This design was run with modified .lib files in place of the original ASAP7 PDK's. Gate delays, capacitances and power were changed (see the excerpt below), so these are not the results of the original ASAP7. The PDK's .lef, .gds and wire RC files are unchanged.

===== src/rtl/quad_arb.sv =====
// quad_arb: round-robin arbiter/sequencer sharing a 2-cycle sum-of-squares unit among N_REQ requesters.
// Optional build macro QUAD_ARB_PRIO0_EN gives requester 0 strict priority over the round robin.
module quad_arb #(
    parameter int N_REQ      = 4,
    parameter int FIFO_DEPTH = 4,
    parameter int ID_W       = $clog2(N_REQ)
) (
    input  logic                  clk,
    input  logic                  rstn,
    input  logic [N_REQ-1:0]      req_valid,
    output logic [N_REQ-1:0]      req_ready,
    input  logic [N_REQ*14-1:0]   req_a,
    input  logic [N_REQ*14-1:0]   req_b,
    output logic [13:0]           q_a,
    output logic [13:0]           q_b,
    input  logic [28:0]           q_c,
    output logic                  resp_valid,
    input  logic                  resp_ready,
    output logic [28:0]           resp_c,
    output logic [ID_W-1:0]       resp_id
);
    localparam int AW = $clog2(FIFO_DEPTH);
    localparam int CW = AW + 1;

    logic [13:0] w_a [N_REQ];
    logic [13:0] w_b [N_REQ];

    genvar gi;
    generate
        for (gi = 0; gi < N_REQ; gi++) begin : g_unpack
            assign w_a[gi] = req_a[14*gi +: 14];
            assign w_b[gi] = req_b[14*gi +: 14];
        end
    endgenerate

    logic [ID_W-1:0] r_rr_ptr;
    logic [2:0]      r_tag_v;
    logic [ID_W-1:0] r_tag_id [3];
    logic [28:0]     r_mem_c  [FIFO_DEPTH];
    logic [ID_W-1:0] r_mem_id [FIFO_DEPTH];
    logic [AW-1:0]   r_wr_ptr;
    logic [AW-1:0]   r_rd_ptr;
    logic [CW-1:0]   r_count;

    logic            w_found;
    logic [ID_W-1:0] w_win;
    logic [ID_W-1:0] w_idx;
    logic [ID_W-1:0] w_rr_next;
    logic [1:0]      w_inflight;
    logic            w_credit;
    logic            w_accept;
    logic            w_push;
    logic            w_pop;

    always_comb begin
        w_found = 1'b0;
        w_win   = '0;
        w_idx   = '0;
        for (int k = 0; k < N_REQ; k++) begin
            w_idx = ID_W'((int'(r_rr_ptr) + k) % N_REQ);
            if (!w_found && req_valid[w_idx]) begin
                w_found = 1'b1;
                w_win   = w_idx;
            end
        end
`ifdef QUAD_ARB_PRIO0_EN
        if (req_valid[0]) begin
            w_found = 1'b1;
            w_win   = '0;
        end
`endif
    end

    // A pop in the same cycle deliberately does not count as a free slot.
    assign w_inflight = 2'(r_tag_v[0]) + 2'(r_tag_v[1]) + 2'(r_tag_v[2]);
    assign w_credit   = (int'(w_inflight) + int'(r_count)) < FIFO_DEPTH;

    always_comb begin
        req_ready = '0;
        if (rstn && w_found && w_credit)
            req_ready[w_win] = 1'b1;
    end

    assign w_accept  = |(req_valid & req_ready);
    assign w_push    = r_tag_v[2];
    assign w_pop     = resp_valid & resp_ready;
    assign w_rr_next = (w_win == ID_W'(N_REQ-1)) ? '0 : w_win + ID_W'(1);

    always_ff @(posedge clk) begin
        if (!rstn) begin
            q_a      <= '0;
            q_b      <= '0;
            r_tag_v  <= '0;
            r_rr_ptr <= '0;
            r_wr_ptr <= '0;
            r_rd_ptr <= '0;
            r_count  <= '0;
            for (int k = 0; k < 3; k++)
                r_tag_id[k] <= '0;
        end else begin
            q_a         <= w_accept ? w_a[w_win] : '0;
            q_b         <= w_accept ? w_b[w_win] : '0;
            r_tag_v     <= {r_tag_v[1:0], w_accept};
            r_tag_id[0] <= w_win;
            r_tag_id[1] <= r_tag_id[0];
            r_tag_id[2] <= r_tag_id[1];
            if (w_accept) begin
`ifdef QUAD_ARB_PRIO0_EN
                if (w_win != '0)
                    r_rr_ptr <= w_rr_next;
`else
                r_rr_ptr <= w_rr_next;
`endif
            end
            if (w_push)
                r_wr_ptr <= r_wr_ptr + AW'(1);
            if (w_pop)
                r_rd_ptr <= r_rd_ptr + AW'(1);
            if (w_push && !w_pop)
                r_count <= r_count + CW'(1);
            else if (!w_push && w_pop)
                r_count <= r_count - CW'(1);
            if (w_push && !w_pop)
                assert (r_count < CW'(FIFO_DEPTH));
        end
    end

    // tag2 lines up with the datapath result, so both enter the FIFO together.
    always_ff @(posedge clk) begin
        if (w_push) begin
            r_mem_c[r_wr_ptr]  <= q_c;
            r_mem_id[r_wr_ptr] <= r_tag_id[2];
        end
    end

    assign resp_valid = (r_count != '0);
    assign resp_c     = resp_valid ? r_mem_c[r_rd_ptr]  : '0;
    assign resp_id    = resp_valid ? r_mem_id[r_rd_ptr] : '0;

endmodule


===== config.mk =====
export PLATFORM = asap7
export DESIGN_NAME = quad_arb
export DESIGN_NICKNAME = d
export VERILOG_FILES = /design/src/rtl/quad_arb.sv
export SDC_FILE = /design/constraint.sdc
export NUM_CORES = 1
export LEC_CHECK = 0
export BUFFER_PORTS_ARGS = -buffer_cell BUFx2_ASAP7_75t_R
export CAP_MARGIN = 5
export CORE_ASPECT_RATIO = 0.9
export CORE_MARGIN = 1
export CORE_UTILIZATION = 51
export CORNER = WC
export DETAILED_ROUTE_END_ITERATION = 8
export PLACE_DENSITY_LB_ADDON = 0.1
export SLEW_MARGIN = 40
export SYNTH_ARGS = -nofsm -noshare
export SYNTH_HDL_FRONTEND = slang
export SYNTH_SLANG_ARGS = --single-unit
export WC_NLDM_LIB_FILES = /design/modified/asap7sc7p5t_AO_RVT_SS_nldm_211120.lib /design/modified/asap7sc7p5t_INVBUF_RVT_SS_nldm_220122.lib /design/modified/asap7sc7p5t_OA_RVT_SS_nldm_211120.lib /design/modified/asap7sc7p5t_SIMPLE_RVT_SS_nldm_211120.lib /design/modified/asap7sc7p5t_SEQ_RVT_SS_nldm_220123.lib

===== constraint.sdc =====
# times in ps, capacitances in fF
create_clock -name clk -period 500 [get_ports clk]
set_input_delay 50 -clock clk [delete_from_list [all_inputs] [get_ports clk]]
set_output_delay 50 -clock clk [all_outputs]
set_load 0.5 [all_outputs]

===== asap7_excerpts/config.mk =====
# From asap7/config.mk (excerpt)
# The design's config.mk overrides what is set with ?=.
export DONT_USE_CELLS          = *x1p*_ASAP7* *xp*_ASAP7*
export DONT_USE_CELLS          += SDF* ICG*
export IO_PLACER_H             ?= M4
export IO_PLACER_V             ?= M5
export PLACE_DENSITY ?= 0.60
export MIN_ROUTING_LAYER       ?= M2
export MIN_CLK_ROUTING_LAYER   ?= M4
export MAX_ROUTING_LAYER       ?= M7

===== asap7_excerpts/tech.lef =====
# From asap7/lef/asap7_tech_1x_201209.lef (excerpt)
LAYER M2
  TYPE ROUTING ;
  DIRECTION HORIZONTAL ;
  WIDTH 0.018 ;
  PITCH 0.045 0.036 ;
END M2
LAYER M3
  TYPE ROUTING ;
  DIRECTION VERTICAL ;
  PITCH 0.036 ;
  WIDTH 0.018 ;
END M3
LAYER M4
  TYPE ROUTING ;
  DIRECTION HORIZONTAL ;
  PITCH 0.048 ;
  WIDTH 0.024 ;
END M4
LAYER M5
  TYPE ROUTING ;
  DIRECTION VERTICAL ;
  PITCH 0.048 ;
  WIDTH 0.024 ;
END M5
LAYER M6
  TYPE ROUTING ;
  DIRECTION HORIZONTAL ;
  PITCH 0.064 ;
  WIDTH 0.032 ;
END M6
LAYER M7
  TYPE ROUTING ;
  DIRECTION VERTICAL ;
  PITCH 0.064 ;
  WIDTH 0.032 ;
  TYPE ROUTING ;
  DIRECTION VERTICAL ;
END M7
# From asap7/lef/asap7sc7p5t_28_R_1x_220121a.lef (excerpt)
SITE asap7sc7p5t
  CLASS CORE ;
  SIZE 0.054 BY 0.270 ;
END asap7sc7p5t

===== asap7_excerpts/setRC.tcl =====
# From asap7/setRC.tcl (excerpt)
# kohm/um and fF/um, for estimates until the routed wires are extracted.
set_layer_rc -layer M2 -resistance 4.62311E-02 -capacitance 1.84542E-01
set_layer_rc -layer M3 -resistance 3.63251E-02 -capacitance 1.53955E-01
set_layer_rc -layer M4 -resistance 2.03083E-02 -capacitance 1.89434E-01
set_layer_rc -layer M5 -resistance 1.93005E-02 -capacitance 1.71593E-01
set_layer_rc -layer M6 -resistance 1.18619E-02 -capacitance 1.76146E-01
set_layer_rc -layer M7 -resistance 1.25311E-02 -capacitance 1.47030E-01
set_wire_rc -signal -resistance 3.23151E-02 -capacitance 1.73323E-01
set_wire_rc -clock -resistance 5.13971E-02 -capacitance 1.44549E-01

===== asap7_excerpts/modified/cells.lib =====
/* modified .lib (not the original values) */
/* Excerpt of the modified library that the flow read. Cells: for some kinds of gate, the type with
   the most total area after synthesis (run 1). Some cells of the worst setup path after synthesis
   (run 1) are included. Some of that path's arcs have their delay table, with only the index points
   near the path's slews and loads. Of an arc's conditions, only those that set its delay on the
   path are kept. The other tables are samples, cut to their first index points. Units and nominal
   conditions, the same in each file, are given once. Other cells, attributes and tables are
   omitted. */
/* /design/modified/asap7sc7p5t_AO_RVT_SS_nldm_211120.lib (modified) */
library (asap7sc7p5t_AO_RVT_SS_nldm_211120) {
  delay_model : table_lookup;
  capacitive_load_unit (1,ff);
  leakage_power_unit : "1pW";
  time_unit : "1ps";
  voltage_unit : "1V";
  nom_voltage : 0.63;
  lu_table_template (delay_template_7x7_x1) {
    variable_1 : input_net_transition;
    variable_2 : total_output_net_capacitance;
  }
  power_lut_template (power_template_7x7_x1) {
    variable_1 : input_transition_time;
    variable_2 : total_output_net_capacitance;
  }
  cell (AO21x1_ASAP7_75t_R) {
    area : 0.08748;
    leakage_power () {
      value : 1787.04;
    }
    pin (Y) {
      direction : output;
      function : "(A1 * A2) + (B)";
      internal_power () {
        related_pin : "B";
        when : "(!A1 * !A2)";
        rise_power (power_template_7x7_x1) {
          index_1 ("5, 10");
          index_2 ("0.72, 1.44, 2.88");
          values ( \
            "0.102384, 0.105742, 0.108309", \
            "0.0994179, 0.102906, 0.105716" \
          );
        }
      }
    }
    pin (A1) {
      direction : input;
      capacitance : 0.411605;
      rise_capacitance : 0.411605;
      fall_capacitance : 0.405648;
    }
    pin (A2) {
      direction : input;
      capacitance : 0.422602;
      rise_capacitance : 0.422411;
      fall_capacitance : 0.422602;
    }
    pin (B) {
      direction : input;
      capacitance : 0.423313;
      rise_capacitance : 0.420273;
      fall_capacitance : 0.423313;
    }
  }
  cell (AO22x2_ASAP7_75t_R) {
    area : 0.1458;
    pin (Y) {
      direction : output;
      function : "(A1 * A2) + (B1 * B2)";
      timing () {
        related_pin : "B1";
        timing_sense : positive_unate;
        timing_type : combinational;
        when : "(!A1 * A2 * B2)";
        cell_rise (delay_template_7x7_x1) {
          index_1 ("10, 20");
          index_2 ("1.44, 2.88, 5.76");
          values ( \
            "37.7627, 44.7621, 56.8668", \
            "40.7374, 47.7252, 59.8107" \
          );
        }
      }
    }
    pin (A1) {
      direction : input;
      capacitance : 0.376667;
      rise_capacitance : 0.376667;
      fall_capacitance : 0.375448;
    }
    pin (A2) {
      direction : input;
      capacitance : 0.41343;
      rise_capacitance : 0.410553;
      fall_capacitance : 0.41343;
    }
    pin (B1) {
      direction : input;
      capacitance : 0.403454;
      rise_capacitance : 0.403454;
      fall_capacitance : 0.398398;
    }
    pin (B2) {
      direction : input;
      capacitance : 0.434809;
      rise_capacitance : 0.434809;
      fall_capacitance : 0.434586;
    }
  }
}
/* /design/modified/asap7sc7p5t_INVBUF_RVT_SS_nldm_220122.lib (modified) */
library (asap7sc7p5t_INVBUF_RVT_SS_nldm_211120) {
  lu_table_template (delay_template_7x7_x1) {
    variable_1 : input_net_transition;
    variable_2 : total_output_net_capacitance;
  }
  cell (BUFx2_ASAP7_75t_R) {
    area : 0.0729;
    leakage_power () {
      value : 1904.76;
    }
    pin (Y) {
      direction : output;
      function : "A";
    }
    pin (A) {
      direction : input;
      capacitance : 0.359615;
      rise_capacitance : 0.359615;
      fall_capacitance : 0.359526;
    }
  }
  cell (BUFx3_ASAP7_75t_R) {
    area : 0.08748;
    pin (Y) {
      direction : output;
      function : "A";
      timing () {
        related_pin : "A";
        timing_sense : positive_unate;
        timing_type : combinational;
        cell_rise (delay_template_7x7_x1) {
          index_1 ("20, 40, 80");
          index_2 ("1.44, 2.88, 5.76");
          values ( \
            "34.2003, 38.9051, 47.3406", \
            "42.6492, 47.4083, 55.8058", \
            "54.8735, 59.8288, 68.4482" \
          );
        }
      }
    }
    pin (A) {
      direction : input;
      capacitance : 0.417272;
      rise_capacitance : 0.417236;
      fall_capacitance : 0.417272;
    }
  }
  cell (BUFx6f_ASAP7_75t_R) {
    area : 0.1458;
    pin (Y) {
      direction : output;
      function : "A";
      timing () {
        related_pin : "A";
        timing_sense : positive_unate;
        timing_type : combinational;
        cell_rise (delay_template_7x7_x1) {
          index_1 ("5, 10, 20");
          index_2 ("2.88, 5.76");
          values ( \
            "25.8722, 30.6448", \
            "28.2686, 33.1225", \
            "32.8738, 37.6066" \
          );
        }
      }
    }
    pin (A) {
      direction : input;
      capacitance : 0.79466;
      rise_capacitance : 0.79466;
      fall_capacitance : 0.793794;
    }
  }
  cell (INVx1_ASAP7_75t_R) {
    area : 0.04374;
    leakage_power () {
      value : 1223.38;
    }
    pin (Y) {
      direction : output;
      function : "!A";
    }
    pin (A) {
      direction : input;
      capacitance : 0.549828;
      rise_capacitance : 0.549828;
      fall_capacitance : 0.549206;
    }
  }
  cell (INVx2_ASAP7_75t_R) {
    area : 0.05832;
    pin (Y) {
      direction : output;
      function : "!A";
      timing () {
        related_pin : "A";
        timing_sense : negative_unate;
        timing_type : combinational;
        cell_fall (delay_template_7x7_x1) {
          index_1 ("40, 80");
          index_2 ("1.44, 2.88");
          values ( \
            "20.5048, 27.3991", \
            "27.6799, 37.4771" \
          );
        }
      }
    }
    pin (A) {
      direction : input;
      capacitance : 1.05389;
      rise_capacitance : 1.05389;
      fall_capacitance : 1.05227;
    }
  }
}
/* /design/modified/asap7sc7p5t_OA_RVT_SS_nldm_211120.lib (modified) */
library (asap7sc7p5t_OA_RVT_SS_nldm_211120) {
  lu_table_template (delay_template_7x7_x1) {
    variable_1 : input_net_transition;
    variable_2 : total_output_net_capacitance;
  }
  power_lut_template (power_template_7x7_x1) {
    variable_1 : input_transition_time;
    variable_2 : total_output_net_capacitance;
  }
  cell (OA211x2_ASAP7_75t_R) {
    area : 0.11664;
    leakage_power () {
      value : 3411.97;
    }
    pin (Y) {
      direction : output;
      function : "(A1 * B * C) + (A2 * B * C)";
      internal_power () {
        related_pin : "C";
        when : "(!A1 * A2 * B)";
        rise_power (power_template_7x7_x1) {
          index_1 ("5, 10, 20");
          index_2 ("1.44, 2.88, 5.76");
          values ( \
            "0.229284, 0.235293, 0.243836", \
            "0.228206, 0.234232, 0.242855", \
            "0.226308, 0.232813, 0.241314" \
          );
        }
      }
    }
    pin (A1) {
      direction : input;
      capacitance : 0.411791;
      rise_capacitance : 0.409549;
      fall_capacitance : 0.411791;
    }
    pin (A2) {
      direction : input;
      capacitance : 0.438077;
      rise_capacitance : 0.438077;
      fall_capacitance : 0.437667;
    }
    pin (B) {
      direction : input;
      capacitance : 0.332097;
      rise_capacitance : 0.332097;
      fall_capacitance : 0.327541;
    }
    pin (C) {
      direction : input;
      capacitance : 0.341392;
      rise_capacitance : 0.341392;
      fall_capacitance : 0.335125;
    }
  }
  cell (OAI21x1_ASAP7_75t_R) {
    area : 0.11664;
    pin (Y) {
      direction : output;
      function : "(!A1 * !A2) + (!B)";
      timing () {
        related_pin : "A2";
        timing_sense : negative_unate;
        timing_type : combinational;
        cell_rise (delay_template_7x7_x1) {
          index_1 ("40, 80");
          index_2 ("0.72, 1.44");
          values ( \
            "36.3653, 44.6652", \
            "45.0676, 55.5361" \
          );
        }
      }
    }
    pin (A1) {
      direction : input;
      capacitance : 0.935698;
      rise_capacitance : 0.935698;
      fall_capacitance : 0.926817;
    }
    pin (A2) {
      direction : input;
      capacitance : 0.795674;
      rise_capacitance : 0.795674;
      fall_capacitance : 0.793974;
    }
    pin (B) {
      direction : input;
      capacitance : 1.06248;
      rise_capacitance : 1.06164;
      fall_capacitance : 1.06248;
    }
  }
}
/* /design/modified/asap7sc7p5t_SIMPLE_RVT_SS_nldm_211120.lib (modified) */
library (asap7sc7p5t_SIMPLE_RVT_SS_nldm_211120) {
  lu_table_template (delay_template_7x7_x1) {
    variable_1 : input_net_transition;
    variable_2 : total_output_net_capacitance;
  }
  cell (AND2x2_ASAP7_75t_R) {
    area : 0.08748;
    leakage_power () {
      value : 3026.34;
    }
    pin (Y) {
      direction : output;
      function : "(A * B)";
      timing () {
        related_pin : "A";
        timing_sense : positive_unate;
        timing_type : combinational;
        cell_rise (delay_template_7x7_x1) {
          index_1 ("5, 10");
          index_2 ("1.44, 2.88");
          values ( \
            "30.0315, 36.0531", \
            "31.5449, 37.5635" \
          );
        }
      }
    }
    pin (A) {
      direction : input;
      capacitance : 0.384847;
      rise_capacitance : 0.384847;
      fall_capacitance : 0.375952;
    }
    pin (B) {
      direction : input;
      capacitance : 0.421734;
      rise_capacitance : 0.421304;
      fall_capacitance : 0.421734;
    }
  }
  cell (MAJx2_ASAP7_75t_R) {
    area : 0.13122;
    leakage_power () {
      value : 4170.51;
    }
    pin (Y) {
      direction : output;
      function : "(A * B) + (A * C) + (B * C)";
      timing () {
        related_pin : "A";
        timing_sense : positive_unate;
        timing_type : combinational;
        cell_rise (delay_template_7x7_x1) {
          index_1 ("5, 10, 20");
          index_2 ("1.44, 2.88");
          values ( \
            "49.1505, 58.2792", \
            "51.5149, 60.6182", \
            "56.4704, 65.5537" \
          );
        }
      }
    }
    pin (A) {
      direction : input;
      capacitance : 0.400234;
      rise_capacitance : 0.400028;
      fall_capacitance : 0.400234;
    }
    pin (B) {
      direction : input;
      capacitance : 0.753286;
      rise_capacitance : 0.747238;
      fall_capacitance : 0.753286;
    }
    pin (C) {
      direction : input;
      capacitance : 0.635487;
      rise_capacitance : 0.635487;
      fall_capacitance : 0.634258;
    }
  }
  cell (NAND2x1_ASAP7_75t_R) {
    area : 0.08748;
    leakage_power () {
      value : 1631.84;
    }
    pin (Y) {
      direction : output;
      function : "(!A) + (!B)";
      timing () {
        related_pin : "A";
        timing_sense : negative_unate;
        timing_type : combinational;
        cell_rise (delay_template_7x7_x1) {
          index_1 ("5, 10, 20");
          index_2 ("0.72, 1.44");
          values ( \
            "15.0962, 19.883", \
            "16.7544, 21.5823", \
            "20.3222, 25.1208" \
          );
        }
      }
    }
    pin (A) {
      direction : input;
      capacitance : 0.841658;
      rise_capacitance : 0.841658;
      fall_capacitance : 0.812102;
    }
    pin (B) {
      direction : input;
      capacitance : 0.841244;
      rise_capacitance : 0.84116;
      fall_capacitance : 0.841244;
    }
  }
  cell (NOR2x1_ASAP7_75t_R) {
    area : 0.08748;
    leakage_power () {
      value : 1379.58;
    }
    pin (Y) {
      direction : output;
      function : "(!A * !B)";
      timing () {
        related_pin : "A";
        timing_sense : negative_unate;
        timing_type : combinational;
        cell_rise (delay_template_7x7_x1) {
          index_1 ("5, 10, 20");
          index_2 ("0.72, 1.44, 2.88");
          values ( \
            "22.1721, 29.5657, 44.1917", \
            "24.7671, 32.2156, 46.9017", \
            "29.2595, 36.7637, 51.5391" \
          );
        }
      }
    }
    pin (A) {
      direction : input;
      capacitance : 0.968411;
      rise_capacitance : 0.940485;
      fall_capacitance : 0.968411;
    }
    pin (B) {
      direction : input;
      capacitance : 0.984324;
      rise_capacitance : 0.984324;
      fall_capacitance : 0.982549;
    }
  }
  cell (OR3x1_ASAP7_75t_R) {
    area : 0.08748;
    leakage_power () {
      value : 1237.79;
    }
    pin (Y) {
      direction : output;
      function : "(A) + (B) + (C)";
      timing () {
        related_pin : "A";
        timing_sense : positive_unate;
        timing_type : combinational;
        cell_rise (delay_template_7x7_x1) {
          index_1 ("5, 10, 20");
          index_2 ("0.72, 1.44");
          values ( \
            "35.0365, 43.9124", \
            "38.2127, 47.1324", \
            "44.547, 53.4194" \
          );
        }
      }
    }
    pin (A) {
      direction : input;
      capacitance : 0.455819;
      rise_capacitance : 0.455819;
      fall_capacitance : 0.455204;
    }
    pin (B) {
      direction : input;
      capacitance : 0.424049;
      rise_capacitance : 0.418576;
      fall_capacitance : 0.424049;
    }
    pin (C) {
      direction : input;
      capacitance : 0.424482;
      rise_capacitance : 0.417067;
      fall_capacitance : 0.424482;
    }
  }
  cell (XNOR2x2_ASAP7_75t_R) {
    area : 0.16038;
    leakage_power () {
      value : 4723.14;
    }
    pin (Y) {
      direction : output;
      function : "(A * B) + (!A * !B)";
      timing () {
        related_pin : "A";
        timing_sense : positive_unate;
        timing_type : combinational;
        when : "B";
        cell_rise (delay_template_7x7_x1) {
          index_1 ("5, 10, 20");
          index_2 ("1.44, 2.88");
          values ( \
            "58.3289, 69.0935", \
            "60.7496, 71.518", \
            "65.5206, 76.2692" \
          );
        }
      }
    }
    pin (A) {
      direction : input;
      capacitance : 0.676643;
      rise_capacitance : 0.676033;
      fall_capacitance : 0.676643;
    }
    pin (B) {
      direction : input;
      capacitance : 0.644093;
      rise_capacitance : 0.644093;
      fall_capacitance : 0.580236;
    }
  }
}
/* /design/modified/asap7sc7p5t_SEQ_RVT_SS_nldm_220123.lib (modified) */
library (asap7sc7p5t_SEQ_RVT_SS_nldm_220123) {
  lu_table_template (delay_template_7x7) {
    variable_1 : input_net_transition;
    variable_2 : total_output_net_capacitance;
  }
  power_lut_template (passive_power_template_7x1) {
    variable_1 : input_transition_time;
  }
  cell (DFFHQNx1_ASAP7_75t_R) {
    area : 0.2916;
    leakage_power () {
      value : 3148.24;
    }
    pin (QN) {
      direction : output;
      function : "IQN";
      timing () {
        related_pin : "CLK";
        timing_sense : non_unate;
        timing_type : rising_edge;
        cell_rise (delay_template_7x7) {
          index_1 ("5, 10, 20");
          index_2 ("2.88, 5.76, 11.52");
          values ( \
            "95.2801, 117.869, 158.528", \
            "97.2143, 119.799, 160.461", \
            "101.142, 123.736, 164.389" \
          );
        }
      }
    }
    pin (CLK) {
      direction : input;
      capacitance : 0.361777;
      rise_capacitance : 0.361719;
      fall_capacitance : 0.361777;
      internal_power () {
        when : "(!D * !QN)";
        fall_power (passive_power_template_7x1) {
          index_1 ("5, 10, 20");
          values ( \
            "0.532536, 0.530055, 0.52522" \
          );
        }
      }
    }
    pin (D) {
      direction : input;
      capacitance : 0.425028;
      rise_capacitance : 0.425028;
      fall_capacitance : 0.420112;
    }
    ff (IQN,IQNN) {
      clocked_on : "CLK";
      next_state : "!D";
    }
  }
}

The following results are with the modified .lib, not the original.
## Word-level counts from Yosys, hierarchy flattened

Memory sizes are Yosys's and may differ from the RTL's. A register that Yosys moved wholly into a read port is not among the register bits.
Cells that the tools add are included.

| word-level totals | value |
|---|---|
| register bits after elaboration | 40 |
| RAM bits | 130 |
| word-level logic and storage cells | 94 |
| memories | 3 |

Memory list:

| name | words | bits a word | rd ports | clocked after Yosys merged registers in | wr ports | line | RTL |
|---|---|---|---|---|---|---|---|
| r_mem_c | 4 | 29 | 1 | 1 | 1 | 39 | `logic [28:0] r_mem_c [FIFO_DEPTH];` |
| r_mem_id | 4 | 2 | 1 | 1 | 1 | 40 | `logic [ID_W-1:0] r_mem_id [FIFO_DEPTH];` |
| r_tag_id | 3 | 2 | 3 | 0 | 3 | 38 | `logic [ID_W-1:0] r_tag_id [3];` |

| cells by class | value |
|---|---|
| add/sub/neg operators | 11 |
| $lt $le $gt $ge | 8 |
| equality and inequality tests | 1 |
| muxes and demuxes | 41 |
| bitwise operators | 6 |
| reduce and logical (&&, ||, !) cells | 17 |

Operators with widths:

| operator | count |
|---|---|
| $bmux W14 S2 | 2 |
| $mux W14 | 4 |
| $mux W29 | 1 |
| $mux W2 | 13 |
| $lt A2 B3 Y1 const B | 5 |
| $mux W1 | 13 |
| $add A2 B1 Y2 const B | 4 |
| $bmux W1 S2 | 4 |
| $logic_and A1 B1 Y1 | 8 |
| $mux W3 | 2 |
| $logic_not A1 Y1 | 5 |
| $add A2 B2 Y2 const B | 2 |
| $add A2 B3 Y4 | 1 |
| $and A4 B4 Y4 | 1 |
| $lt A4 B3 Y1 const B | 1 |
| $mux W4 | 1 |
| $reduce_or A4 Y1 | 1 |
| $add A3 B1 Y3 const B | 1 |
| $ge A3 B3 Y1 const B | 1 |
| $not A2 Y3 | 1 |
| $or A1 B1 Y1 | 3 |
| $reduce_bool A3 Y1 | 1 |
| $sub A3 B1 Y3 const B | 1 |
| $add A1 B1 Y2 | 1 |
| other kinds (7) | 7 |

## Depth between registers and ports, before layout

Gate-level depths: netlist (run 1).

| depth | value |
|---|---|
| depth after elaboration | 20 |
| gate-level depth with buffers | 9 |
| mapped depth without buffers | 5 |

## Least setup slack after synthesis (run 1)

No wires, ideal clock.

| timing path | value |
|---|---|
| path type | reg-to-reg |
| start | reg r_rr_ptr[1] |
| end | reg q_a[0] |
| library setup time | 29.2 ps |
| arrival time | 497.6 ps |
| data required time | 470.8 ps |
| path slack | -26.9 ps |
| stages on the path, launching flop included | 9 |
| cell sequence | DFFHQNx1 -> INVx2 -> OA211x2 -> OAI21x1 -> BUFx2 -> BUFx3 -> AO21x1 -> AO22x2 -> BUFx6f |

| on the way | value |
|---|---|
| longest elaborated chain between the ends | 20 |

Ends and longest elaborated chain:

| what | line | RTL |
|---|---|---|
| from (decl) | 36 | `logic [ID_W-1:0] r_rr_ptr;` |
| from (signal assigned) | 112 | `r_rr_ptr <= w_rr_next;` |
| branches (longest 20 deep; another with $lt A2 B3 Y1) | - |  |
| to (signal assigned) | 101 | `q_a <= w_accept ? w_a[w_win] : '0;` |
| to (decl) | 14 | `output logic [13:0] q_a,` |

Parallel ways; which one is timed is not known. The select of a mux whose other input is x is not followed.
A chain may end at the register's enable or synchronous reset.

## Cells and area after synthesis (run 1), for the excerpt's cell types

Cells by type:

| cell type | count | area of all instances (um2) |
|---|---|---|
| DFFHQNx1 | 172 | 50.155 |
| AO21x1 | 176 | 15.396 |
| OA211x2 | 122 | 14.230 |
| BUFx2 | 190 | 13.851 |
| NOR2x1 | 94 | 8.223 |
| NAND2x1 | 74 | 6.474 |
| BUFx6f | 31 | 4.520 |
| INVx1 | 100 | 4.374 |
| AO22x2 | 28 | 4.082 |
| AND2x2 | 41 | 3.587 |
| OR3x1 | 6 | 0.525 |
| XNOR2x2 | 3 | 0.481 |
| BUFx3 | 4 | 0.350 |
| OAI21x1 | 3 | 0.350 |
| MAJx2 | 1 | 0.131 |
| INVx2 | 1 | 0.058 |
| other types (14) | 72 | 8.223 |
| total | 1,118 | 135.011 |

## Cell delays on the worst setup path before layout (run 1)

No wires, ideal clock.

| launch | value |
|---|---|
| path type | reg-to-reg |
| launch clock arrival | 0.0 ps |

Arcs:

| cell type | pins | transitions | input slew (ps) | fanout | load capacitance (fF) | arc delay (ps) |
|---|---|---|---|---|---|---|
| DFFHQNx1 | CLK to QN | rise to rise | 0.0 | 4 | 3.58 | 98.8 |
| INVx2 | A to Y | rise to fall | 72.9 | 2 | 0.99 | 23.5 |
| OA211x2 | C to Y | fall to fall | 25.1 | 4 | 2.31 | 104.2 |
| OAI21x1 | A2 to Y | fall to rise | 45.8 | 4 | 1.44 | 46.2 |
| BUFx2 | A to Y | rise to rise | 76.0 | 10 | 4.21 | 70.3 |
| BUFx3 | A to Y | rise to rise | 47.0 | 10 | 4.22 | 53.5 |
| AO21x1 | A2 to Y | rise to rise | 34.2 | 1 | 0.40 | 36.4 |
| AO22x2 | B1 to Y | rise to rise | 16.2 | 1 | 0.79 | 36.5 |
| BUFx6f | A to Y | rise to rise | 18.6 | 1 | 0.43 | 28.2 |

| at the end point | value |
|---|---|
| arrival time | 497.6 ps |
| data required time | 470.8 ps |
| path slack | -26.9 ps |

The following results are with the modified .lib, not the original.
==> results.md, run 1 <==
- Critical Path AT: 566 ps
- Fin Clk Skew: 9.96 ps
- Via-to-Cell Ratio: 6.84
- All-Layer GR Usage: 0.101
- Crit-path leading delay family: compound AO/OA/AOI/OAI gates
- Part of the power in registers: 0.402
- Final hold slack: 7.44 ps
- Internal power: 0.978 mW
- CP max stage delay: 136 ps
- Top cell type's share of synthesized area: 0.371
- Cell taking the most area after synthesis: DFFHQNx1
- Filler cells: 1419
- Total congestion overflow: 0
- DR WL M3: 1.34 mm
- Layout Utilization: 0.630
- Post-synth net total: 1266
- Worst Max-Slew Pin Slew: 153 ps
- Psw: 0.328 mW
- Largest net degree at the start of global routing: 47
- DR iter-0 viols: 246
- Fmax: 1620 MHz
- Period utilization: 1.23
- Worst VDD drop: 3.08 mV
- Data required, critical path: 450 ps
- Worst-path fanout max: 12
- Leakage: 2720 nW
- # Max-Cap Violations: 0
- Post-DP HPWL: 1.88 mm
- Seq cells post-synth: 172
- Total CTS buffers: 17
- Top post-synthesis cells by area: DFFHQNx1 (37%), AO21x1 (11%), OA211x2 (11%), BUFx2 (10%), NOR2x1 (6.1%)
- Final #Nets: 1463
- Final count of negative-setup-slack endpoints: 41
- Worst path cell trace: BUFx6f, BUFx16f, OA211x2, OA21x2, BUFx3
- Vias: 9849
- Post-Syn Instances: 1118
- Post-synthesis cell type count: 30
- Die Y: 17.4 µm
- # IOs: 212
- Switch share: 0.251
- Remaining DRCs: 0
- Top-count cell post-synth: BUFx2
- Row count: 56
- # port buffers: 211
- CTS max path bufs: 2
- Slowest CP cell: DFFHQNx3
- Post-synth top cells: BUFx2 (190), AO21x1 (176), DFFHQNx1 (172)
- DRT Wirelength: 2.95 mm
- First-pass DRT Iterations: 4
- Skew-Pair Late Insertion Delay: 145 ps
- Global-route wire length before repair: 4.36 mm
- Crit. End Element: output pin
- Combinational group share of total power: 0.403
- HP Class: in2reg
- Effective utilization at floorplan: 0.522
- Status: complete, but fails checks
- Setup crit start kind: register
- Post-Route Setup TNS: -3805 ps
- Register area share after synthesis: 0.371
- Tmin final: 616 ps
- Dpl cells: 1258
- CTS HTree Levels: 4
- CTS sink cnt: 172
- Synth Cell Area: 135 µm²
- Die footprint: 334 µm²
- M2 Wirelength: 1.17 mm
- Routed length per instance: 2.05 µm
- Final hold vios: 0
- Clk pin slew, worst setup/hold paths: 35 ps
- Synthesis warning total: 2
- RSZ-0062 raised after global routing: yes
- Vias in the first global route: 9019
- Crit path buf inv count: 3
- Final worst-path setup slack: -116 ps
- Clock share of power: 0.195
- Async SR Flop Fraction: 0
- CORE AREA: 259 µm²
- Antenna Cells: 0
- Failing checks: setup timing
- RePlAce Congestion: 0.564
- Pwr dens: 8020 nW/µm²
- Share of cells above drive strength 1: 0.518
- CP Class: reg2out
- Synth Flop Type: DFFHQNx1
- Post-route insts no fill: 1440
- Post-route antenna net violation count: 0
- Area Overhead vs Synth: 20.9%
- M4 WL post-DR: 270 µm
- Mean post-synth cell area: 0.121 µm²
- Max-slew violation count: 0
- Slew headroom: 0.523
- Horiz. Die Dim: 19.2 µm
- TritonCTS clock tree: built
- Clk root buf: BUFx4
-- cell type report --
cell class / instances / area (µm²) / share of cell area
clock inverter: 14 / 3.43 / 0.0210
inverter: 101 / 4.45 / 0.0273
tap: 112 / 3.27 / 0.0200
multi-input combinational: 618 / 61.3 / 0.376
clock buffer: 18 / 3.63 / 0.0222
sequential: 172 / 50.2 / 0.308
timing repair buffer: 405 / 36.9 / 0.226
-- per-stage QoR --
stage               total power, mW  worst slack, ps  instance area [µm²]
finish                         1.31             -116                  163
CTS                            1.28             -115                  159
global route                   1.35             -138                  163
detailed placement             1.02             16.6                  141
global placement               1.01             19.7                  141
floorplan                     0.969            -16.5                  135
-- sequential cells by signal, summed over array words and instances, names as in the netlist, named ones only --
register  flops
r_count       3
r_rr_ptr      2
r_tag_id      6
r_wr_ptr      2
r_mem_c     116
r_rd_ptr      2
q_b          14
r_mem_id      8
r_tag_v       3
q_a          14
-- power by group through the flow --
stage | Combinational (mW) | Sequential, mW | Clock (mW)
global route | 0.552 | 0.529 | 0.269
global placement | 0.473 | 0.541 | 0
detailed placement | 0.474 | 0.541 | 0
CTS | 0.501 | 0.526 | 0.258
floorplan | 0.431 | 0.538 | 0
finish | 0.528 | 0.526 | 0.255
-- layer usage --
metal / share of wire / global-route usage
M2: 0.40 / 0.229
M3: 0.45 / 0.191
M4: 0.091 / 0.0417
M5: 0.056 / 0.0369
M6: 0 / 0
M7: 0 / 0
-- worst register-to-register path, delay by kind of cell (launching register included) --
kind / cells / stage delay [ps]
adders and majority gates: 1 / 77
DFF: 1 / 106
AOI/OAI and AO/OA: 1 / 40
buffers and inverters: 2 / 87
and+or+nand+nor: 3 / 168
-- cell usage in the layout (no fill, tap or decap), types with 2 or more instances in the layout --
master,n
NOR2x1,94
AND2x2,40
AND4x1,2
BUFx10,16
CKINVDCx6p67,2
OR2x2,3
XOR2x2,3
XNOR2x2,3
INVx1,99
AND3x1,10
BUFx3,30
OA211x2,122
OA21x2,41
AO21x1,176
BUFx4,2
OR3x1,6
DFFHQNx1,171
NAND2x1,74
BUFx12f,18
INVx2,3
CKINVDCx5p33,5
AOI21x1,2
INVx6,2
BUFx6f,47
CKINVDCx8,2
BUFx2,309
OAI21x1,3
AND2x4,4
AO22x2,28
-- timing repair --
item | CTS | global route
hold buffers | 117 | 10
cloned | 2 | 12
gates resized for setup | 38 | 35
pin swaps | 25 | 36
endpoints found under the hold margin | 155 | 9
setup buffers | 5 | 6
endpoints found under the setup margin | 35 | 65
-- path summary, 6_finish.rpt --
| kind | depth (start not counted) | startpoint | to | slack, ps |
|---|---|---|---|---|
| worst max-delay path | 5 | register | resp_id[0] | -116 |
| worst min-delay path | 4 | req_a[6] | q_a[6]$_SDFF_PN0_ | 7 |
| worst max register to register | 7 | r_tag_v[0]$_SDFF_PN0_ | q_b[0]$_SDFF_PN0_ | -2 |
| worst min register to register | 1 | r_tag_id[0][2]$_SDFF_PN0_ | r_tag_id[0][4]$_SDFF_PN0_ | 84 |
-- kinds of logic after synthesis --
group           share of synthesized area
simple gates                        0.154
flops                               0.371
fa+ha+maj                        0.000972
xor+xnor                          0.00842
buf+inv                             0.179
compound gates                      0.287
(Power assumes the default switching activity.)
==> inputs of run 2 (changes only) <==
- CORE_MARGIN: 1 -> 1.2
- CORE_UTILIZATION: 51 -> 55
- clock period: 500 -> 670 ps (I/O delays scaled with it)
The following results are with the modified .lib, not the original.
==> results.md, run 2 (same netlist as run 1, synthesis figures left out) <==
- Status: completed (was complete, but fails checks)
- Register bank with the most flops: r_mem_c (unchanged)
- Final instance area: 154 µm² (was 163 µm²)
- Crit. End Element: output pin (unchanged)
- Post-DP HPWL: 1.89 mm (was 1.88 mm)
- Worst VDD drop: 2.72 mV (was 3.08 mV)
- CORE AREA: 240 µm² (was 259 µm²)
- Seq. cell area: 50.2 µm² (unchanged)
- Share of cells above drive strength 1: 0.502 (was 0.518)
- Critical Path AT: 579 ps (was 566 ps)
- M4 WL post-DR: 245 µm (was 270 µm)
- Commonest non-fill, non-tap cell in the layout: BUFx2 (unchanged)
- Horiz. Die Dim: 18.9 µm (was 19.2 µm)
- Pwr dens: 6040 nW/µm² (was 8020 nW/µm²)
- Area Overhead vs Synth: 13.8% (was 20.9%)
- Skew-Pair Late Insertion Delay: 144 ps (was 145 ps)
- Total congestion overflow: 0 (unchanged)
- Data required, critical path: 603 ps (was 450 ps)
- Fmax: 1550 MHz
- M2 Wirelength: 1.08 mm (was 1.17 mm)
- RSZ-0062 raised after global routing: no (was yes)
- First-pass DRT Iterations: 4 (unchanged)
- Crit path buf inv count: 3 (unchanged)
- Remaining DRCs: 0 (unchanged)
- Filler cells: 1367 (was 1419)
- Area post-placement: 138 µm² (was 141 µm²)
- Clk root buf: BUFx4 (unchanged)
- DRT Wirelength: 2.71 mm (was 2.95 mm)
- DR iter-0 viols: 297 (was 246)
- CP Class: reg2out (unchanged)
- Final count of negative-setup-slack endpoints: 0 (was 41)
- Largest net degree at the start of global routing: 59 (was 47)
- Row count: 54 (was 56)
- Max-slew violation count: 0 (unchanged)
- Die footprint: 327 µm² (was 334 µm²)
- Period utilization: 0.964
- Crit-path leading delay family: compound AO/OA/AOI/OAI gates (unchanged)
- Vias: 9451 (was 9849)
- Die Y: 17.3 µm (was 17.4 µm)
- Leakage: 2480 nW (was 2720 nW)
- # port buffers: 211 (unchanged)
- Layout Utilization: 0.640 (was 0.630)
- Area taken by multi-input logic gates: 60.7 µm² (was 61.3 µm²)
- RePlAce Congestion: 0.557 (was 0.564)
- TritonCTS clock tree: built (unchanged)
- CTS max path bufs: 2 (unchanged)
- Max reg flops: 116 (unchanged)
- All-Layer GR Usage: 0.0983 (was 0.101)
- Biggest registers after layout: r_mem_c (116), q_a (14), q_b (14) (unchanged)
- Worst path cell trace: BUFx4f, BUFx6f, OA211x2, OA21x2, BUFx2 (was BUFx6f, BUFx16f, OA211x2, OA21x2, BUFx3)
- Total CTS buffers: 17 (unchanged)
- Setup crit start kind: register (unchanged)
- DR top layer: M5 (unchanged)
- DR WL M3: 1.21 mm (was 1.34 mm)
- Vias in the first global route: 8681 (was 9019)
- HP Class: in2reg (unchanged)
- Final hold vios: 0 (unchanged)
- Post-route antenna net violation count: 0 (unchanged)
- CP max stage delay: 144 ps (was 136 ps)
- Most frequent cells in the layout: BUFx2 (327), AO21x1 (176), DFFHQNx1 (171) (was BUFx2 (309), AO21x1 (176), DFFHQNx1 (171))
- Via-to-Cell Ratio: 6.78 (was 6.84)
- Final worst-path setup slack: 24.0 ps (was -116 ps)
- Fin Clk Skew: 9.04 ps (was 9.96 ps)
- Pre-CTS WS: 110 ps (was 16.6 ps)
- Effective utilization at floorplan: 0.562 (was 0.522)
- Post-Route Setup TNS: 0 ps (was -3805 ps)
- Global-route wire length before repair: 4.21 mm (was 4.36 mm)
- Routed length per instance: 1.95 µm (was 2.05 µm)
- Worst-path fanout max: 6 (was 12)
- CTS HTree Levels: 4 (unchanged)
- Slowest CP cell: DFFHQNx3 (unchanged)
- Tmin final: 646 ps
- # Max-Cap Violations: 0 (unchanged)
- Final #Nets: 1422 (was 1463)
- Slew headroom: 0.524 (was 0.523)
- # IOs: 212 (unchanged)
- Clk pin slew, worst setup/hold paths: 29 ps (was 35 ps)
- Worst Max-Slew Pin Slew: 152 ps (was 153 ps)
- CTS sink cnt: 172 (unchanged)
- Antenna Cells: 0 (unchanged)
- Total Power: 0.929 mW (was 1.31 mW)
run 2: timing repair:
action,CTS,global route
endpoints found under the hold margin,155,75
gates resized for setup,2,1
setup buffers,1,4
endpoints found under the setup margin,25,28
hold buffers,90,26
run 2: worst paths after layout:
| kind | from | end | slack [ps] | cells past startpoint |
|---|---|---|---|---|
| max | register | resp_id[0] | 24 | 5 |
| min | q_c[3] | r_mem_c[2][3]$_DFFE_PP_ | 11 | 3 |
| max reg2reg | r_count[1]$_SDFFE_PN0P_ | q_a[8]$_SDFF_PN0_ | 102 | 6 |
| min reg2reg | r_tag_id[0][1]$_SDFF_PN0_ | r_tag_id[0][3]$_SDFF_PN0_ | 84 | 1 |
run 2: power by group:
group | total (mW) | switching [mW] | leakage [nW] | internal [mW]
combinational | 0.359 | 0.117 | 1900 | 0.241
sequential | 0.394 | 0.0263 | 471 | 0.367
clock | 0.176 | 0.0842 | 112 | 0.0914
run 2: layout make-up:
class / instances / share of cell area
Clock buffer: 18 / 0.0226
Clock inverter: 13 / 0.0143
Inverter: 101 / 0.0289
Multi-Input combinational cell: 615 / 0.395
Sequential cell: 172 / 0.327
Tap cell: 108 / 0.0205
Timing Repair Buffer: 367 / 0.192
run 2: metal layers:
metal	GRT usage	vias to the layer above
M3	0.180	476
M1	-	3893
M7	0	-
M4	0.0401	165
M2	0.223	4917
M6	0	0
M5	0.0429	0
run 2: through the flow:
stage / std cells / hold slack (ps)
final: 1394 / 10.9
after global routing: 1394 / 0.227
after CTS: 1362 / 0.0147
after detailed placement: 1240 / 87.2
after global placement: 1233 / 85.6
after floorplan: 1118 / 83.5
run 2: tightest hold or removal path: cells and delay by family:
family	cells	cell delay [ps]
AO/OA/AOI/OAI	1	38
buffers and inverters	2	71
==> inputs of run 3 (changes only) <==
- BUFFER_PORTS_ARGS: -buffer_cell BUFx2_ASAP7_75t_R -> default
- DONT_BUFFER_PORTS: default -> 1
The following results are with the modified .lib, not the original.
==> results.md, run 3 (same netlist as run 1, synthesis figures left out) <==
- CTS sink cnt: 172 (unchanged)
- Pwr dens: 6300 nW/µm² (was 6040 nW/µm²)
- Post-Route Setup TNS: 0 ps (unchanged)
- Final worst-path setup slack: 27.3 ps (was 24.0 ps)
- Post-route antenna net violation count: 0 (unchanged)
- Total Power: 0.924 mW (was 0.929 mW)
- Skew-Pair Late Insertion Delay: 143 ps (was 144 ps)
- Remaining DRCs: 0 (unchanged)
- RePlAce Congestion: 0.546 (was 0.557)
- Layout Utilization: 0.610 (was 0.640)
- Crit path buf inv count: 1 (was 3)
- Crit-path leading delay family: compound AO/OA/AOI/OAI gates (unchanged)
- Fin Clk Skew: 9.38 ps (was 9.04 ps)
- Period utilization: 0.959 (was 0.964)
- Fmax: 1560 MHz (was 1550 MHz)
- # port buffers: 0 (was 211)
- Clk pin slew, worst setup/hold paths: 31 ps (was 29 ps)
- Status: completed (unchanged)
- Filler cells: 1221 (was 1367)
- Critical Path AT: 576 ps (was 579 ps)
- Largest net degree at the start of global routing: 59 (unchanged)
- CTS HTree Levels: 4 (unchanged)
- DR iter-0 viols: 200 (was 297)
- Worst path cell trace: BUFx6f, OA211x2, OA21x2 (was BUFx4f, BUFx6f, OA211x2, OA21x2, BUFx2)
- Dpl cells: 1021 (was 1240)
- Seq. cell area: 50.2 µm² (about the same)
- M2 Wirelength: 1.01 mm (was 1.08 mm)
- Pre-CTS WS: 111 ps (was 110 ps)
- Biggest registers after layout: r_mem_c (116), q_a (14), q_b (14) (unchanged)
- Die footprint: 327 µm² (unchanged)
- Final #Nets: 1319 (was 1422)
- Critical R2R Launch: r_rr_ptr[0]$_SDFFE_PN0P_ (was r_count[1]$_SDFFE_PN0P_)
- Antenna Cells: 0 (unchanged)
- Final hold slack: 7.87 ps (was 10.9 ps)
- Vias: 9331 (was 9451)
- Final instance area: 147 µm² (was 154 µm²)
- Data required, critical path: 603 ps (about the same)
- Post_cts resized: 0 (was 2)
- First-pass DRT Iterations: 4 (unchanged)
- Register bank with the most flops: r_mem_c (unchanged)
- Commonest non-fill, non-tap cell in the layout: BUFx2 (unchanged)
- Min-delay src: q_c[26] (was q_c[3])
- Max-slew violation count: 0 (unchanged)
- CP Class: reg2out (unchanged)
- Effective utilization at floorplan: 0.562 (unchanged)
- M4 WL post-DR: 313 µm (was 245 µm)
- Clk root buf: BUFx4 (unchanged)
- Slowest CP cell: DFFHQNx3 (unchanged)
- Share of cells above drive strength 1: 0.459 (was 0.502)
- Area taken by multi-input logic gates: 60.8 µm² (was 60.7 µm²)
- Horiz. Die Dim: 18.9 µm (unchanged)
- All-Layer GR Usage: 0.103 (was 0.0983)
- TritonCTS clock tree: built (unchanged)
- RSZ-0062 raised after global routing: no (unchanged)
- Post-route insts no fill: 1292 (was 1394)
- Worst VDD drop: 3.48 mV (was 2.72 mV)
- Total congestion overflow: 0 (unchanged)
- # Max-Cap Violations: 0 (unchanged)
- Tmin final: 643 ps (was 646 ps)
- CORE AREA: 240 µm² (unchanged)
- Vias in the first global route: 8915 (was 8681)
- Routed length per instance: 2.21 µm (was 1.95 µm)
- DR WL M3: 1.34 mm (was 1.21 mm)
- Slew headroom: 0.513 (was 0.524)
- Post-DP HPWL: 1.83 mm (was 1.89 mm)
- Area post-placement: 122 µm² (was 138 µm²)
- Final hold vios: 0 (unchanged)
- DRT Wirelength: 2.86 mm (was 2.71 mm)
- CTS max path bufs: 2 (unchanged)
- Die Y: 17.3 µm (unchanged)
- Final count of negative-setup-slack endpoints: 0 (unchanged)
- Row count: 54 (unchanged)
- Via-to-Cell Ratio: 7.22 (was 6.78)
- CP max stage delay: 156 ps (was 144 ps)
- Total CTS buffers: 17 (unchanged)
- # IOs: 212 (unchanged)
- Worst-path fanout max: 38 (was 6)
- Worst Max-Slew Pin Slew: 156 ps (was 152 ps)
- Global-route wire length before repair: 4.41 mm (was 4.21 mm)
- Max reg flops: 116 (unchanged)
- HP Class: in2reg (unchanged)
- Crit. End Element: output pin (unchanged)
- Leakage: 2340 nW (was 2480 nW)
- Area Overhead vs Synth: 8.52% (was 13.8%)
- Most frequent cells in the layout: BUFx2 (229), AO21x1 (176), DFFHQNx1 (170) (was BUFx2 (327), AO21x1 (176), DFFHQNx1 (171))
- Setup crit start kind: register (unchanged)
==> run 3: area by class of cell <==
type,instances,share of cell area
tap,108,0.0215
clock inverter,14,0.0184
sequential,172,0.343
multi-input combinational,616,0.415
timing repair buffer,263,0.147
inverter,101,0.0304
clock buffer,18,0.0248
==> run 3: worst reg2reg max path: cells and delay by family, from the launching register on <==
kind                   cells  stage delay (ps)
AO/OA/AOI/OAI              4              291
buffers and inverters      4              168
flip-flops                 1              109
AND/OR/NAND/NOR            1               29
==> run 3: report_power, final <==
group | internal [mW] | total (mW) | switching [mW]
clock network | 0.0961 | 0.184 | 0.0877
registers | 0.367 | 0.396 | 0.0283
logic | 0.227 | 0.344 | 0.115
==> run 3: worst paths after layout <==
check	endpoint	slack, ps	cells after the start
worst max-delay path	resp_c[23]	27	3
worst min-delay path	r_mem_c[0][26]$_DFFE_PP_	8	3
worst max register to register	q_a[11]$_SDFF_PN0_	67	9
worst min register to register	r_tag_id[0][3]$_SDFF_PN0_	82	1
==> run 3: layer usage <==
layer	track usage	part of all wire	up-vias
M7	0	0	-
M6	0	0	0
M5	0.0409	0.065	4
M4	0.0450	0.11	169
M3	0.206	0.47	578
M2	0.214	0.35	4888
M1	-	-	3692
==> run 3: timing repair <==
item | in CTS | in global routing
gates cloned | 1 | 1
endpoints found under the setup margin | 12 | 2
pin swaps | 1 | 0
hold buffers | 210 | 18
endpoints found under the hold margin | 162 | 42
setup buffers | 4 | 3
